==> src/rtl/fmul_seq_pkg.sv <==
// Shared types and sizing for the byte-serial float-multiplier sequencer.
package fmul_seq_pkg;

    localparam int OP_BYTES = 4;
    localparam int WIDTH    = 8 * OP_BYTES;
    localparam int CNT_W    = $clog2(2 * OP_BYTES);

    typedef enum logic [2:0] {
        LOAD,
        ISSUE,
        WAIT,
        FLUSH,
        DRAIN
    } state_t;

endpackage

==> src/rtl/fmul_timeout_ctr.sv <==
// Wait-cycle counter for the multiplier handshake; flags expiry at TIMEOUT_CYCLES-1.
module fmul_timeout_ctr #(
    parameter int TIMEOUT_CYCLES = 64
) (
    input  logic clk,
    input  logic rst_n,
    input  logic clear,
    input  logic enable,
    output logic expired
);

    localparam logic [7:0] LIMIT = 8'(TIMEOUT_CYCLES - 1);

    logic [7:0] count;

    // Saturates at the limit so a held enable can never wrap back below it.
    always_ff @(posedge clk or negedge rst_n) begin
        if (!rst_n) begin
            count <= '0;
        end else if (clear) begin
            count <= '0;
        end else if (enable && (count != LIMIT)) begin
            count <= count + 8'd1;
        end
    end

    assign expired = (count == LIMIT);

endmodule

==> src/rtl/fmul_seq_ctrl.sv <==
// Byte-serial sequencer: loads two operands over an 8-bit handshake, issues one
// multiply, waits with a timeout, then streams the product back out MSB-first.
module fmul_seq_ctrl
    import fmul_seq_pkg::*;
#(
    parameter int TIMEOUT_CYCLES = 64
) (
    input  logic             clk,
    input  logic             rst_n,
    input  logic             ena,
    input  logic [7:0]       in_byte,
    input  logic             in_valid,
    output logic             in_ready,
    output logic [7:0]       out_byte,
    output logic             out_valid,
    input  logic             out_ready,
    output logic [WIDTH-1:0] mul_a,
    output logic [WIDTH-1:0] mul_b,
    output logic             mul_start,
    input  logic             mul_done,
    input  logic [WIDTH-1:0] mul_result,
    output logic             mul_clear,
    output logic             busy,
    output logic             err_timeout
);

    localparam logic [CNT_W-1:0] LAST_IN  = CNT_W'(2 * OP_BYTES - 1);
    localparam logic [CNT_W-1:0] LAST_OUT = CNT_W'(OP_BYTES - 1);
    localparam logic [CNT_W-1:0] A_BYTES  = CNT_W'(OP_BYTES);

    state_t           state;
    state_t           next_state;
    logic [CNT_W-1:0] byte_cnt;
    logic [WIDTH-1:0] result;
    logic             accept;
    logic             consume;
    logic             expired;

    assign in_ready  = (state == LOAD) && ena;
    assign out_valid = (state == DRAIN) && ena;
    assign accept    = in_valid && in_ready;
    assign consume   = out_valid && out_ready;
    assign busy      = (state != LOAD);
    assign mul_start = (state == ISSUE);
    assign mul_clear = (state == FLUSH);
    assign out_byte  = result[WIDTH-1 -: 8];

    fmul_timeout_ctr #(
        .TIMEOUT_CYCLES(TIMEOUT_CYCLES)
    ) u_timeout (
        .clk    (clk),
        .rst_n  (rst_n),
        .clear  (state == ISSUE),
        .enable ((state == WAIT) && ena),
        .expired(expired)
    );

    always_ff @(posedge clk or negedge rst_n) begin
        if (!rst_n) begin
            state <= LOAD;
        end else begin
            state <= next_state;
        end
    end

    // A result arriving in the expiry cycle takes priority over the abort.
    always_comb begin
        next_state = state;
        unique case (state)
            LOAD:    if (accept && (byte_cnt == LAST_IN)) next_state = ISSUE;
            ISSUE:   next_state = WAIT;
            WAIT: begin
                if (mul_done) begin
                    next_state = DRAIN;
                end else if (ena && expired) begin
                    next_state = FLUSH;
                end
            end
            FLUSH:   next_state = LOAD;
            DRAIN:   if (consume && (byte_cnt == LAST_OUT)) next_state = LOAD;
            default: next_state = LOAD;
        endcase
    end

    // One byte counter serves both the operand load and the result drain.
    always_ff @(posedge clk or negedge rst_n) begin
        if (!rst_n) begin
            byte_cnt    <= '0;
            mul_a       <= '0;
            mul_b       <= '0;
            result      <= '0;
            err_timeout <= 1'b0;
        end else begin
            unique case (state)
                LOAD: begin
                    if (accept) begin
                        if (byte_cnt == '0) err_timeout <= 1'b0;
                        if (byte_cnt < A_BYTES) begin
                            mul_a <= {mul_a[WIDTH-9:0], in_byte};
                        end else begin
                            mul_b <= {mul_b[WIDTH-9:0], in_byte};
                        end
                        byte_cnt <= (byte_cnt == LAST_IN) ? '0 : byte_cnt + 1'b1;
                    end
                end
                WAIT: begin
                    if (mul_done) result <= mul_result;
                end
                FLUSH: begin
                    err_timeout <= 1'b1;
                    byte_cnt    <= '0;
                end
                DRAIN: begin
                    if (consume) begin
                        result   <= {result[WIDTH-9:0], 8'h00};
                        byte_cnt <= (byte_cnt == LAST_OUT) ? '0 : byte_cnt + 1'b1;
                    end
                end
                default: ;
            endcase
        end
    end

endmodule

==> config.mk <==
export PLATFORM = asap7
export DESIGN_NAME = fmul_seq_ctrl
export DESIGN_NICKNAME = d
export VERILOG_FILES = /design/src/rtl/fmul_seq_pkg.sv /design/src/rtl/fmul_timeout_ctr.sv /design/src/rtl/fmul_seq_ctrl.sv
export SDC_FILE = /design/constraint.sdc
export NUM_CORES = 1
export LEC_CHECK = 0
export ABC_CLOCK_PERIOD_IN_PS = 330
export BUFFER_PORTS_ARGS = -buffer_cell BUFx2_ASAP7_75t_R
export CAP_MARGIN = 10
export CORE_MARGIN = 1.5
export CORE_UTILIZATION = 40
export CORNER = BC
export DETAILED_ROUTE_END_ITERATION = 6
export PLACE_DENSITY_LB_ADDON = 0.15
export SLEW_MARGIN = 10
export SYNTH_ARGS = -nofsm -noshare
export SYNTH_HDL_FRONTEND = slang
export SYNTH_SLANG_ARGS = --single-unit
==> constraint.sdc <==
# times in ps, capacitances in fF
create_clock -name clk -period 330 [get_ports clk]
set_clock_uncertainty 5 [all_clocks]
set_input_delay 66 -clock clk [delete_from_list [all_inputs] [get_ports clk]]
set_output_delay 66 -clock clk [all_outputs]
set_load 1 [all_outputs]
* After elaboration in Yosys (flattened, before gate mapping) *
Cells that the tools add are included.

word-level totals
  flip-flop bits (word level) = 111
  bits of input ports = 46
  output and inout bits = 78
  logic and storage cells = 66

cells by class
  add/subtract/negate cells = 2
  magnitude comparators = 1
  eq/ne operators = 15
  muxes and demuxes = 18
  bitwise operators = 1
  reduce and logical (&&, ||, !) cells = 22

operators with widths
  cell                                            count
  2-to-1 mux 32 bit                               2
  case mux 32 bit (2 select lines)                1
  2-to-1 mux 3 bit                                8
  AND reduction 3 bit                             6
  2-to-1 mux 8 bit                                2
  case mux 3 bit (4 select lines)                 1
  == test 3 x 2 -> 1 bit (second input constant)  3
  logical AND 1 bit                               9
  case mux 3 bit (3 select lines)                 1
  adder 8 x 1 -> 8 bit (second input constant)    1
  == test 8 x 6 -> 1 bit (second input constant)  1
  != test 8 x 6 -> 1 bit (second input constant)  1
  == test 3 bit (second input constant)           2
  logical NOT 3 bit                               2
  != test 2 x 1 -> 1 bit (second input constant)  3
  != test 2 bit (second input constant)           3
  nonzero test 2 bit                              3
  nonzero test 3 bit                              2
  adder 3 x 1 -> 3 bit (second input constant)    1
  == test 3 x 1 -> 1 bit (second input constant)  1
  < comparator 3 bit (second input constant)      1
  != test 3 x 2 -> 1 bit (second input constant)  1
  2-to-1 mux 1 bit                                2
  case mux 1 bit (2 select lines)                 1
  inverter 1 bit                                  1

* Depth between registers and ports, before layout *
Gate-level depths: netlist of the first run.

  word-level depth = 6
  gate-level depth with buffers = 7

* Cells and area by module *
Synthesis of the first run repeated with hierarchy kept, for this count alone.

second synthesis, totals
  cell total of the unflattened synthesis = 571
  area total of the unflattened synthesis = 80.963 µm²

modules (own cells, without submodules)
  module            times used  cells each  area each (µm²)  seq. area each (µm²)
  fmul_seq_ctrl     1           523         74.329           39.045
  fmul_timeout_ctr  1           48          6.634            3.033

* Worst setup path after synthesis of the first run *
No wires, ideal clock.

  kind = register -> output
  from = reg state[2]
  to = out out_valid
  arrival time = 150.8 ps
  slack = 108.2 ps
  cell stages (with the launch flop) = 5
  path through = DFFASRHQNx1 INVx1 BUFx3 BUFx2 AND4x1

on the way
  longest elaborated chain between the ends = 2

ends and longest elaborated chain
  element                 RTL line             source
  from (decl)             fmul_seq_ctrl.sv:31  state_t state;
  from (signal assigned)  fmul_seq_ctrl.sv:62  state <= next_state;
  == test 3 bit           fmul_seq_ctrl.sv:40  assign out_valid = (state == DRAIN) && ena;
  logical AND 1 bit       fmul_seq_ctrl.sv:40
  to (decl)               fmul_seq_ctrl.sv:15  output logic out_valid,

Every way passes these cells.

* Worst setup path in the final report of the first run *
  from = reg state[0]
  to = out mul_start

on the way
  longest elaborated chain between the ends = 1

ends and longest elaborated chain
  element                 RTL line             source
  == test 3 x 1 -> 1 bit  fmul_seq_ctrl.sv:44  assign mul_start = (state == ISSUE);
  to (decl)               fmul_seq_ctrl.sv:19  output logic mul_start,

Every way passes these cells.

==> results of run 1 <==
==> routing by layer <==
layer | track usage, % | vias up | share of wire (%) | routed length (um)
M4 | 1.89 | 84 | 8.5 | 159
M2 | 17.2 | 3379 | 38 | 713
M5 | 2.17 | 0 | 3.8 | 72
M3 | 14.6 | 337 | 50 | 929
M1 | - | 2273 | - | -
M7 | 0 | - | 0 | 0
M6 | 0 | 0 | 0 | 0
==> registers in the layout, indices dropped and copies added, names as in the netlist <==
register,flops
mul_b,32
mul_a,32
err_timeout,1
byte_cnt,3
result,32
state,3
u_timeout.count,8
==> area by class of cell <==
class / count / area (um2)
clock buffers: 11 / 1.17
clock inverters: 5 / 0.714
fillers: 1149 / 107
inverters: 109 / 4.78
multi-input cells: 313 / 34.9
flip-flops and latches: 111 / 42.1
well taps: 106 / 3.09
tie cells: 111 / 4.86
repair buffers: 139 / 10.7
==> kinds of logic after synthesis <==
family	Yosys count	synth area share, %
other cells	1	0.0509
simple gates	142	15.5
buf+inv	161	10.4
compound gates	171	25.1
flops	111	48.9
==> cells in the final DEF (no fill, tap or decap) <==
cell and instances:
INVx2 1, AO31x2 24, OR5x1 2, AOI21x1 4, BUFx2 124, AND3x1 11
INVx3 1, OA21x2 75, BUFx4 9, OR4x1 31, OR3x1 5, DFFASRHQNx1 111
NAND2x1 53, OR4x2 1, AO221x1 25, TIEHIx1 111, OA22x2 1, BUFx3 11
CKINVDCx6p67 1, NOR3x1 2, OA211x2 5, AO21x1 29, BUFx6f 5, NOR2x1 2
AND5x1 2, OAI21x1 8, INVx4 1, AND4x1 12, AND2x2 21, INVx1 108
BUFx8 1, INVx5 2
==> critical path: stages, from the launching register on <==
cell,delay (ps)
DFFASRHQNx1,56
INVx2,9
BUFx3,28
NAND2x1,38
INVx1,22
BUFx2,20
==> synthesized netlist by cell type, types with 5 or more instances <==
master / number
AND2x2: 21
AND3x1: 11
AND4x1: 12
AO21x1: 29
AO221x1: 25
AO31x2: 24
BUFx2: 41
BUFx3: 7
DFFASRHQNx1: 111
INVx1: 108
NAND2x1: 53
OA211x2: 5
OA21x2: 75
OAI21x1: 8
OR3x1: 5
OR4x1: 31
==> worst paths after layout <==
check	start	end	slack, ps	cells past startpoint
max in group asynchronous	rst_n	result[9]$_DFFE_PN0P_	223	2
min in group clk	mul_result[1]	result[1]$_DFFE_PN0P_	27	3
worst max-delay path	state[0]$_DFFE_PN0P_	mul_start	30	5
worst min register to register	err_timeout$_DFFE_PN0P_	err_timeout$_DFFE_PN0P_	34	1
worst max register to register	state[0]$_DFFE_PN0P_	result[19]$_DFFE_PN0P_	61	4
worst min-delay path	rst_n	mul_a[30]$_DFFE_PN0P_	18	1
==> metrics by stage <==
step                hold slack [ps]  power, uW  std cells  utilization, %  area, um2
finish                         17.5       2500        905            48.8        102
global route                   19.9       2600        905            48.8        102
CTS                            21.3       2520        905            48.8        102
detailed placement             33.6       2250        889            47.9        100
global placement               33.6       2240        889            47.9        100
floorplan                      32.0       1970        696               -       90.8
==> power groups by stage <==
stage	combinational, uW	sequential (uW)	clock [uW]
2_1_floorplan	993	977	0
3_3_place_gp	1250	990	0
3_5_place_dp	1260	993	0
4_1_cts	1270	975	283
5_1_grt	1320	987	295
6_report	1250	973	277
==> results.sh, run 1 <==
export IMPL_ctsResizeCount=0
export IMPL_cts_tree="done"
export IMPL_grt_pass1_wl_um=2960
export IMPL_p_seq_share_pct=38.9
export IMPL_cts_setup_buffers=0
export IMPL_status="finished clean"
export IMPL_ys_types=26
export IMPL_drive_above_1_share_pct=35.4
export IMPL_switchingPower_uw=958
export IMPL_diodes=0
export IMPL_die_x_um=17.7
export IMPL_finalHoldViolations=0
export IMPL_p_clk_share_pct=11.1
export IMPL_cts_root_buf="BUFx4"
export IMPL_core_area_um2=209
export IMPL_nets=840
export IMPL_combPwrFrac_pct=50.1
export IMPL_area_growth_pct=18.9
export IMPL_period_needed_ps=300
export IMPL_dpl_hpwl_um=1390
export IMPL_critPathArrivalTime_ps=229
export IMPL_crit_path_max_fanout=28
export IMPL_yosys_warnings=1
export IMPL_min_period_over_period_pct=90.8
export IMPL_vias=6073
export IMPL_floorplan_initialDensity_pct=41.1
export IMPL_wl_per_cell_um=2.07
export IMPL_io_pins=124
export IMPL_fmax_mhz=3340
export IMPL_drt_iter0_markers=230
export IMPL_hold_class="in -> async"
export IMPL_finalSetupViolCount=0
export IMPL_cts_buffers=9
export IMPL_insertion_delay_ps=52
export IMPL_synthCells=586
export IMPL_yosysTopAreaCell="DFFASRHQNx1"
export IMPL_first_pass_iters=4
export IMPL_ant_nets=0
export IMPL_first_global_vias=5672
export IMPL_synth_top_area_share_pct=48.9
export IMPL_clk_pin_slew_worst_paths_ps=26
export IMPL_synth_avg_cell_area_um2=0.147
export IMPL_rsz0062_at_grt="false"
export IMPL_ys_ff_latch=111
export IMPL_cts_sinks=111
export IMPL_grt_usage_pct=7.33
export IMPL_slew_headroom_pct=62.8
export IMPL_clock_path_buffers=2
export IMPL_dp_slack_ps=52.8
export IMPL_p_leak_uw=0.0461
export IMPL_cp_end_kind="primary output"
export IMPL_die_area_um2=312
export IMPL_port_buffers=123
export IMPL_viasPerCell=6.71
export IMPL_startpoint_type="flip-flop"
export IMPL_holdBufCountCts=0
export IMPL_routed_wl_um=1870
export IMPL_cap_violations=0
export IMPL_crit_required_ps=259
export IMPL_std_cell_rows=53
export IMPL_worstSetupPathType="reg -> out"
export IMPL_gp_routability_congestion=0.571
export IMPL_worst_pin_slew_ps=119
export IMPL_p_per_area_nw_per_um2=24500
export IMPL_synth_area_um2=86.0
export IMPL_p_int_uw=1550
export IMPL_setup_tns_ps=0
export IMPL_drc=0
export IMPL_async_flop_share_pct=100
export IMPL_ys_seq_area_share_pct=48.9
export IMPL_ir_drop_mv=5.02
export IMPL_fin_ws_ps=30.2
export IMPL_slew_viol_final=0
export IMPL_cts_htree_levels=3
export IMPL_grt_max_degree=46
export IMPL_synth_flop_cell="DFFASRHQNx1"
export IMPL_switching_share_pct=38.3
export IMPL_synth_top_cells_by_area="DFFASRHQNx1 49%, OA21x2 8.9%, AO31x2 6.5%, INVx1 5.5%, NAND2x1 5.4%"
export IMPL_grt_remaining_overflow=0
export IMPL_chipHeight_um=17.7
(Power assumes the default switching activity.)
==> inputs of run 2 (changes only) <==
--- a/config.mk
+++ b/config.mk
@@ -16,4 +16,6 @@
 export SLEW_MARGIN = 10
 export SYNTH_ARGS = -nofsm -noshare
 export SYNTH_HDL_FRONTEND = slang
+export SYNTH_HIERARCHICAL = 1
+export SYNTH_MINIMUM_KEEP_SIZE = 0
 export SYNTH_SLANG_ARGS = --single-unit
==> results.sh, run 2 <==
export IMPL_min_period_over_period_pct=89.2
export IMPL_nets=825
export IMPL_setup_tns_ps=0
export IMPL_crit_slowest_cell="DFFASRHQNx1"
export IMPL_vias=5649
export IMPL_cts_buffers=9
export IMPL_synth_area_um2=81.0
export IMPL_rsz0062_at_grt="false"
export IMPL_area_growth_pct=18.7
export IMPL_slew_headroom_pct=19.7
export IMPL_ir_drop_mv=4.83
export IMPL_grt_max_degree=112
export IMPL_die_x_um=17.2
export IMPL_ctsResizeCount=0
export IMPL_synth_most_common_cell="INVx1"
export IMPL_diodes=0
export IMPL_grt_remaining_overflow=0
export IMPL_ys_types=32
export IMPL_grt_usage_pct=6.89
export IMPL_utilization_pct=48.2
export IMPL_finalHoldViolations=0
export IMPL_ant_nets=0
export IMPL_hold_class="in -> reg"
export IMPL_startpoint_type="flip-flop"
export IMPL_cts_sinks=111
export IMPL_die_area_um2=297
export IMPL_grt_pass1_wl_um=2710
export IMPL_std_cell_rows=52
export IMPL_io_pins=124
export IMPL_p_per_area_nw_per_um2=23800
export IMPL_synth_commonest_cells="116 x INVx1, 111 x DFFASRHQNx1, 73 x OA21x2, 53 x NAND2x1, 44 x AO21x1"
export IMPL_synthCells=571
export IMPL_first_global_vias=5325
export IMPL_cts_htree_levels=3
export IMPL_cp_end_kind="primary output"
export IMPL_yosys_warnings=33
export IMPL_worstSetupPathType="reg -> out"
export IMPL_crit_chain="BUFx3, INVx1, OR3x1, INVx1, AND2x2, BUFx2"
export IMPL_drive_above_1_share_pct=33.5
export IMPL_yosysTopAreaCell="DFFASRHQNx1"
export IMPL_async_flop_share_pct=100
export IMPL_synth_top_area_share_pct=52.0
export IMPL_dpl_hpwl_um=1200
export IMPL_finalSetupViolCount=0
export IMPL_core_area_um2=199
export IMPL_viasPerCell=6.36
export IMPL_m2_length_um=656
export IMPL_first_pass_iters=3
export IMPL_p_leak_uw=0.0448
export IMPL_drt_iter0_markers=140
export IMPL_chipHeight_um=17.2
export IMPL_fmax_mhz=3400
export IMPL_cts_setup_buffers=0
export IMPL_floorplan_initialDensity_pct=40.6
export IMPL_crit_path_max_fanout=30
export IMPL_cpMostUsedCell="INVx1"
export IMPL_holdBufCountCts=0
export IMPL_ys_seq_area_share_pct=52.0
export IMPL_crit_required_ps=259
export IMPL_wl_per_cell_um=1.92
export IMPL_mostFrequentLayoutCells="123 x BUFx2, 116 x INVx1, 111 x DFFASRHQNx1, 111 x TIEHIx1, 73 x OA21x2"
export IMPL_reg_top3="mul_a: 32 flops, mul_b: 32 flops, result: 32 flops"
export IMPL_worst_pin_slew_ps=257
export IMPL_synth_avg_cell_area_um2=0.142
export IMPL_slew_viol_final=0
export IMPL_status="finished clean"
export IMPL_max_stage_delay_ps=52
export IMPL_synth_flop_cell="DFFASRHQNx1"
export IMPL_top_layer="M5"
export IMPL_insertion_delay_ps=50
export IMPL_gp_routability_congestion=0.543
export IMPL_cts_root_buf="BUFx4"
export IMPL_clk_pin_slew_worst_paths_ps=25
export IMPL_cap_violations=0
export IMPL_cts_tree="done"
export IMPL_port_buffers=123
export IMPL_period_needed_ps=294
export IMPL_final_common_cell="BUFx2"
export IMPL_wl_m4_um=149
export IMPL_clock_path_buffers=2
export IMPL_wl_m3_um=844
export IMPL_critPathArrivalTime_ps=223
export IMPL_routed_wl_um=1700
export IMPL_drc=0
export IMPL_synth_top_cells_by_area="DFFASRHQNx1 52%, OA21x2 9.2%, INVx1 6.3%, NAND2x1 5.7%, AO21x1 4.8%"
export IMPL_ys_ff_latch=111
[run 2: cell count changes in the layout (fill, tap and decap cells not counted), moves of 4 or more]
| cell | delta |
|---|---|
| AND3x1 | -6 |
| AND4x1 | +17 |
| AO21x1 | +15 |
| AO221x1 | -25 |
| AO22x1 | +9 |
| AO31x2 | -24 |
| BUFx3 | -5 |
| BUFx6f | -4 |
| INVx1 | +8 |
| OAI21x1 | -6 |
| OR3x1 | +22 |
| OR4x1 | -29 |
[run 2: area by class of cell]
class / count / area, um2
Tap cell: 104 / 3.03
Clock buffer: 11 / 1.39
Fill cell: 1118 / 103
Inverter: 116 / 5.07
Multi-Input combinational cell: 300 / 29.6
Tie cell: 111 / 4.86
Sequential cell: 111 / 42.1
Clock inverter: 5 / 0.437
Timing Repair Buffer: 130 / 9.64
[run 2: final timing paths]
check,start,end,slack [ps],depth (start not counted)
worst max-delay path,state[0]$_DFFE_PN0P_,out_valid,36,6
worst min-delay path,mul_result[7],result[7]$_DFFE_PN0P_,20,2
worst max register to register,state[0]$_DFFE_PN0P_,result[12]$_DFFE_PN0P_,86,4
worst min register to register,err_timeout$_DFFE_PN0P_,err_timeout$_DFFE_PN0P_,34,1
max in group asynchronous,rst_n,result[20]$_DFFE_PN0P_,216,2
min in group asynchronous,rst_n,mul_a[29]$_DFFE_PN0P_,24,2
[run 2: stage by stage]
| step | setup slack [ps] | std cells | hold WS (ps) | area [um2] | power (uW) |
|---|---|---|---|---|---|
| floorplan | 102 | 680 | 32.1 | 85.7 | 1770 |
| global placement | 84.2 | 872 | 33.4 | 94.3 | 2010 |
| detailed placement | 83.0 | 872 | 33.6 | 94.3 | 2020 |
| CTS | 32.9 | 888 | 18.6 | 96.1 | 2310 |
| global route | 25.0 | 888 | 16.6 | 96.1 | 2380 |
| finish | 35.6 | 888 | 20.2 | 96.1 | 2290 |
[run 2: cell families after synthesis]
kind of cell,Yosys count,synth area share (%)
AOI/OAI and AO/OA,144,18.3
xor gates and xnor gates,1,0.216
buffers and inverters,158,11.3
DFF,111,52.0
other,2,0.108
and+or+nand+nor,155,18.1
[run 2: metal layers]
metal | track usage [%] | vias up
M1 | - | 2131
M2 | 15.5 | 3126
M3 | 13.9 | 322
M4 | 2.42 | 70
M5 | 1.75 | 0
M6 | 0 | 0
M7 | 0 | -
[run 2: report_power, final]
part | internal [uW] | total, uW | switching (uW) | leakage [uW]
clock network | 117 | 295 | 178 | 0.00147
registers | 836 | 969 | 133 | 0.0130
logic | 540 | 1030 | 485 | 0.0303
[run 2: critical path, delay by kind of cell (launching register included)]
| kind | cells | cell delay (ps) |
|---|---|---|
| and+or+nand+nor | 2 | 41 |
| DFF | 1 | 52 |
| buffers and inverters | 4 | 76 |
==> inputs of run 3 (changes only) <==
--- a/config.mk
+++ b/config.mk
@@ -8,6 +8,7 @@
 export ABC_CLOCK_PERIOD_IN_PS = 330
 export BUFFER_PORTS_ARGS = -buffer_cell BUFx2_ASAP7_75t_R
 export CAP_MARGIN = 10
+export CORE_ASPECT_RATIO = 0.6
 export CORE_MARGIN = 1.5
 export CORE_UTILIZATION = 40
 export CORNER = BC
==> results.sh, run 3 (synthesis gave the netlist of run 2 again) <==
export IMPL_status="finished clean"
export IMPL_p_leak_uw=0.0445
export IMPL_io_pins=124
export IMPL_hold_slack_ps=19.0
export IMPL_layoutNonFillerInstCount=861
export IMPL_crit_slowest_cell="DFFASRHQNx1"
export IMPL_critPathArrivalTime_ps=229
export IMPL_viasPerCell=6.62
export IMPL_crit_chain="INVx1, BUFx3, OR3x1, INVx1, BUFx2"
export IMPL_drc=0
export IMPL_ir_drop_mv=4.99
export IMPL_utilization_pct=48.1
export IMPL_max_stage_delay_ps=62
export IMPL_drive_above_1_share_pct=33.3
export IMPL_crit_required_ps=259
export IMPL_reg_top3="mul_a: 32 flops, mul_b: 32 flops, result: 32 flops"
export IMPL_cap_violations=0
export IMPL_dp_slack_ps=82.4
export IMPL_core_area_um2=198
export IMPL_min_period_over_period_pct=90.9
export IMPL_hold_class="in -> async"
export IMPL_fmax_mhz=3330
export IMPL_slew_headroom_pct=57.5
export IMPL_floorplan_initialDensity_pct=41.0
export IMPL_fin_ws_ps=30.0
export IMPL_dp_cells=849
export IMPL_wl_per_cell_um=2.07
export IMPL_drt_iter0_markers=244
export IMPL_setup_tns_ps=0
export IMPL_period_needed_ps=300
export IMPL_clock_path_buffers=2
export IMPL_area_growth_pct=17.3
export IMPL_worstSetupPathType="reg -> out"
export IMPL_cts_sinks=111
export IMPL_holdBufCountCts=0
export IMPL_dpl_hpwl_um=1290
export IMPL_slew_viol_final=0
export IMPL_cp_end_kind="primary output"
export IMPL_rsz0062_at_grt="false"
export IMPL_first_global_vias=5297
export IMPL_crit_buf_inv=4
export IMPL_cts_setup_buffers=0
export IMPL_vias=5700
export IMPL_diodes=0
export IMPL_grt_remaining_overflow=0
export IMPL_ant_nets=0
export IMPL_clk_pin_slew_worst_paths_ps=23
export IMPL_die_area_um2=300
export IMPL_cts_root_buf="BUFx4"
export IMPL_final_common_cell="BUFx2"
export IMPL_crit_family="buffers and inverters"
export IMPL_grt_pass1_wl_um=2790
export IMPL_insertion_delay_ps=50
export IMPL_die_x_um=21.4
export IMPL_crit_path_max_fanout=25
export IMPL_finalHoldViolations=0
export IMPL_grt_usage_pct=7.24
export IMPL_cts_htree_levels=3
export IMPL_std_cell_rows=40
export IMPL_cts_tree="done"
export IMPL_chipHeight_um=14.0
export IMPL_grt_max_degree=58
export IMPL_startpoint_type="flip-flop"
export IMPL_worst_pin_slew_ps=136
export IMPL_cpMostUsedCell="INVx1"
export IMPL_nets=826
export IMPL_p_per_area_nw_per_um2=23700
export IMPL_port_buffers=123
export IMPL_gp_routability_congestion=0.564
export IMPL_first_pass_iters=4
export IMPL_ctsResizeCount=0
export IMPL_cts_buffers=9
export IMPL_mostFrequentLayoutCells="124 x BUFx2, 116 x INVx1, 111 x DFFASRHQNx1, 111 x TIEHIx1, 73 x OA21x2"
export IMPL_finalSetupViolCount=0
export IMPL_routed_wl_um=1780
run 3: area by class of cell:
class / count / area (um2)
Fill cell: 1068 / 103
Sequential cell: 111 / 42.1
Multi-Input combinational cell: 300 / 29.6
Timing Repair Buffer: 131 / 9.78
Inverter: 116 / 5.07
Tie cell: 111 / 4.86
Tap cell: 80 / 2.33
Clock buffer: 11 / 1.17
Clock inverter: 1 / 0.102
run 3: power breakdown:
part / switching (uW) / internal [uW]
clock network: 159 / 85.9
registers: 142 / 835
logic: 487 / 542
total: 787 / 1460
run 3: final timing paths:
path | depth (start not counted) | slack, ps | to | start
worst min register to register | 1 | 34 | err_timeout$_DFFE_PN0P_ | err_timeout$_DFFE_PN0P_
max in group asynchronous | 2 | 216 | result[0]$_DFFE_PN0P_ | rst_n
min in group clk | 2 | 21 | result[7]$_DFFE_PN0P_ | mul_result[7]
worst max register to register | 4 | 82 | mul_a[6]$_DFFE_PN0P_ | state[0]$_DFFE_PN0P_
worst min-delay path | 1 | 19 | result[27]$_DFFE_PN0P_ | rst_n
worst max-delay path | 5 | 30 | mul_clear | state[2]$_DFFE_PN0P_
run 3: through the flow:
stage	instance area [um2]	total power (uW)
5_1_grt	95.0	2350
4_1_cts	95.0	2270
6_report	95.0	2250
2_1_floorplan	85.7	1770
3_3_place_gp	93.7	2020
3_5_place_dp	93.7	2030
run 3: routing by layer:
layer  routed length [um]  GRT usage [%]  vias to the layer above
M6                      0              0                        0
M7                      0              0                        -
M4                    163           2.84                       86
M3                    768           12.8                      367
M1                      -              -                     2129
M2                    772           17.9                     3118
M5                     79           2.17                        0
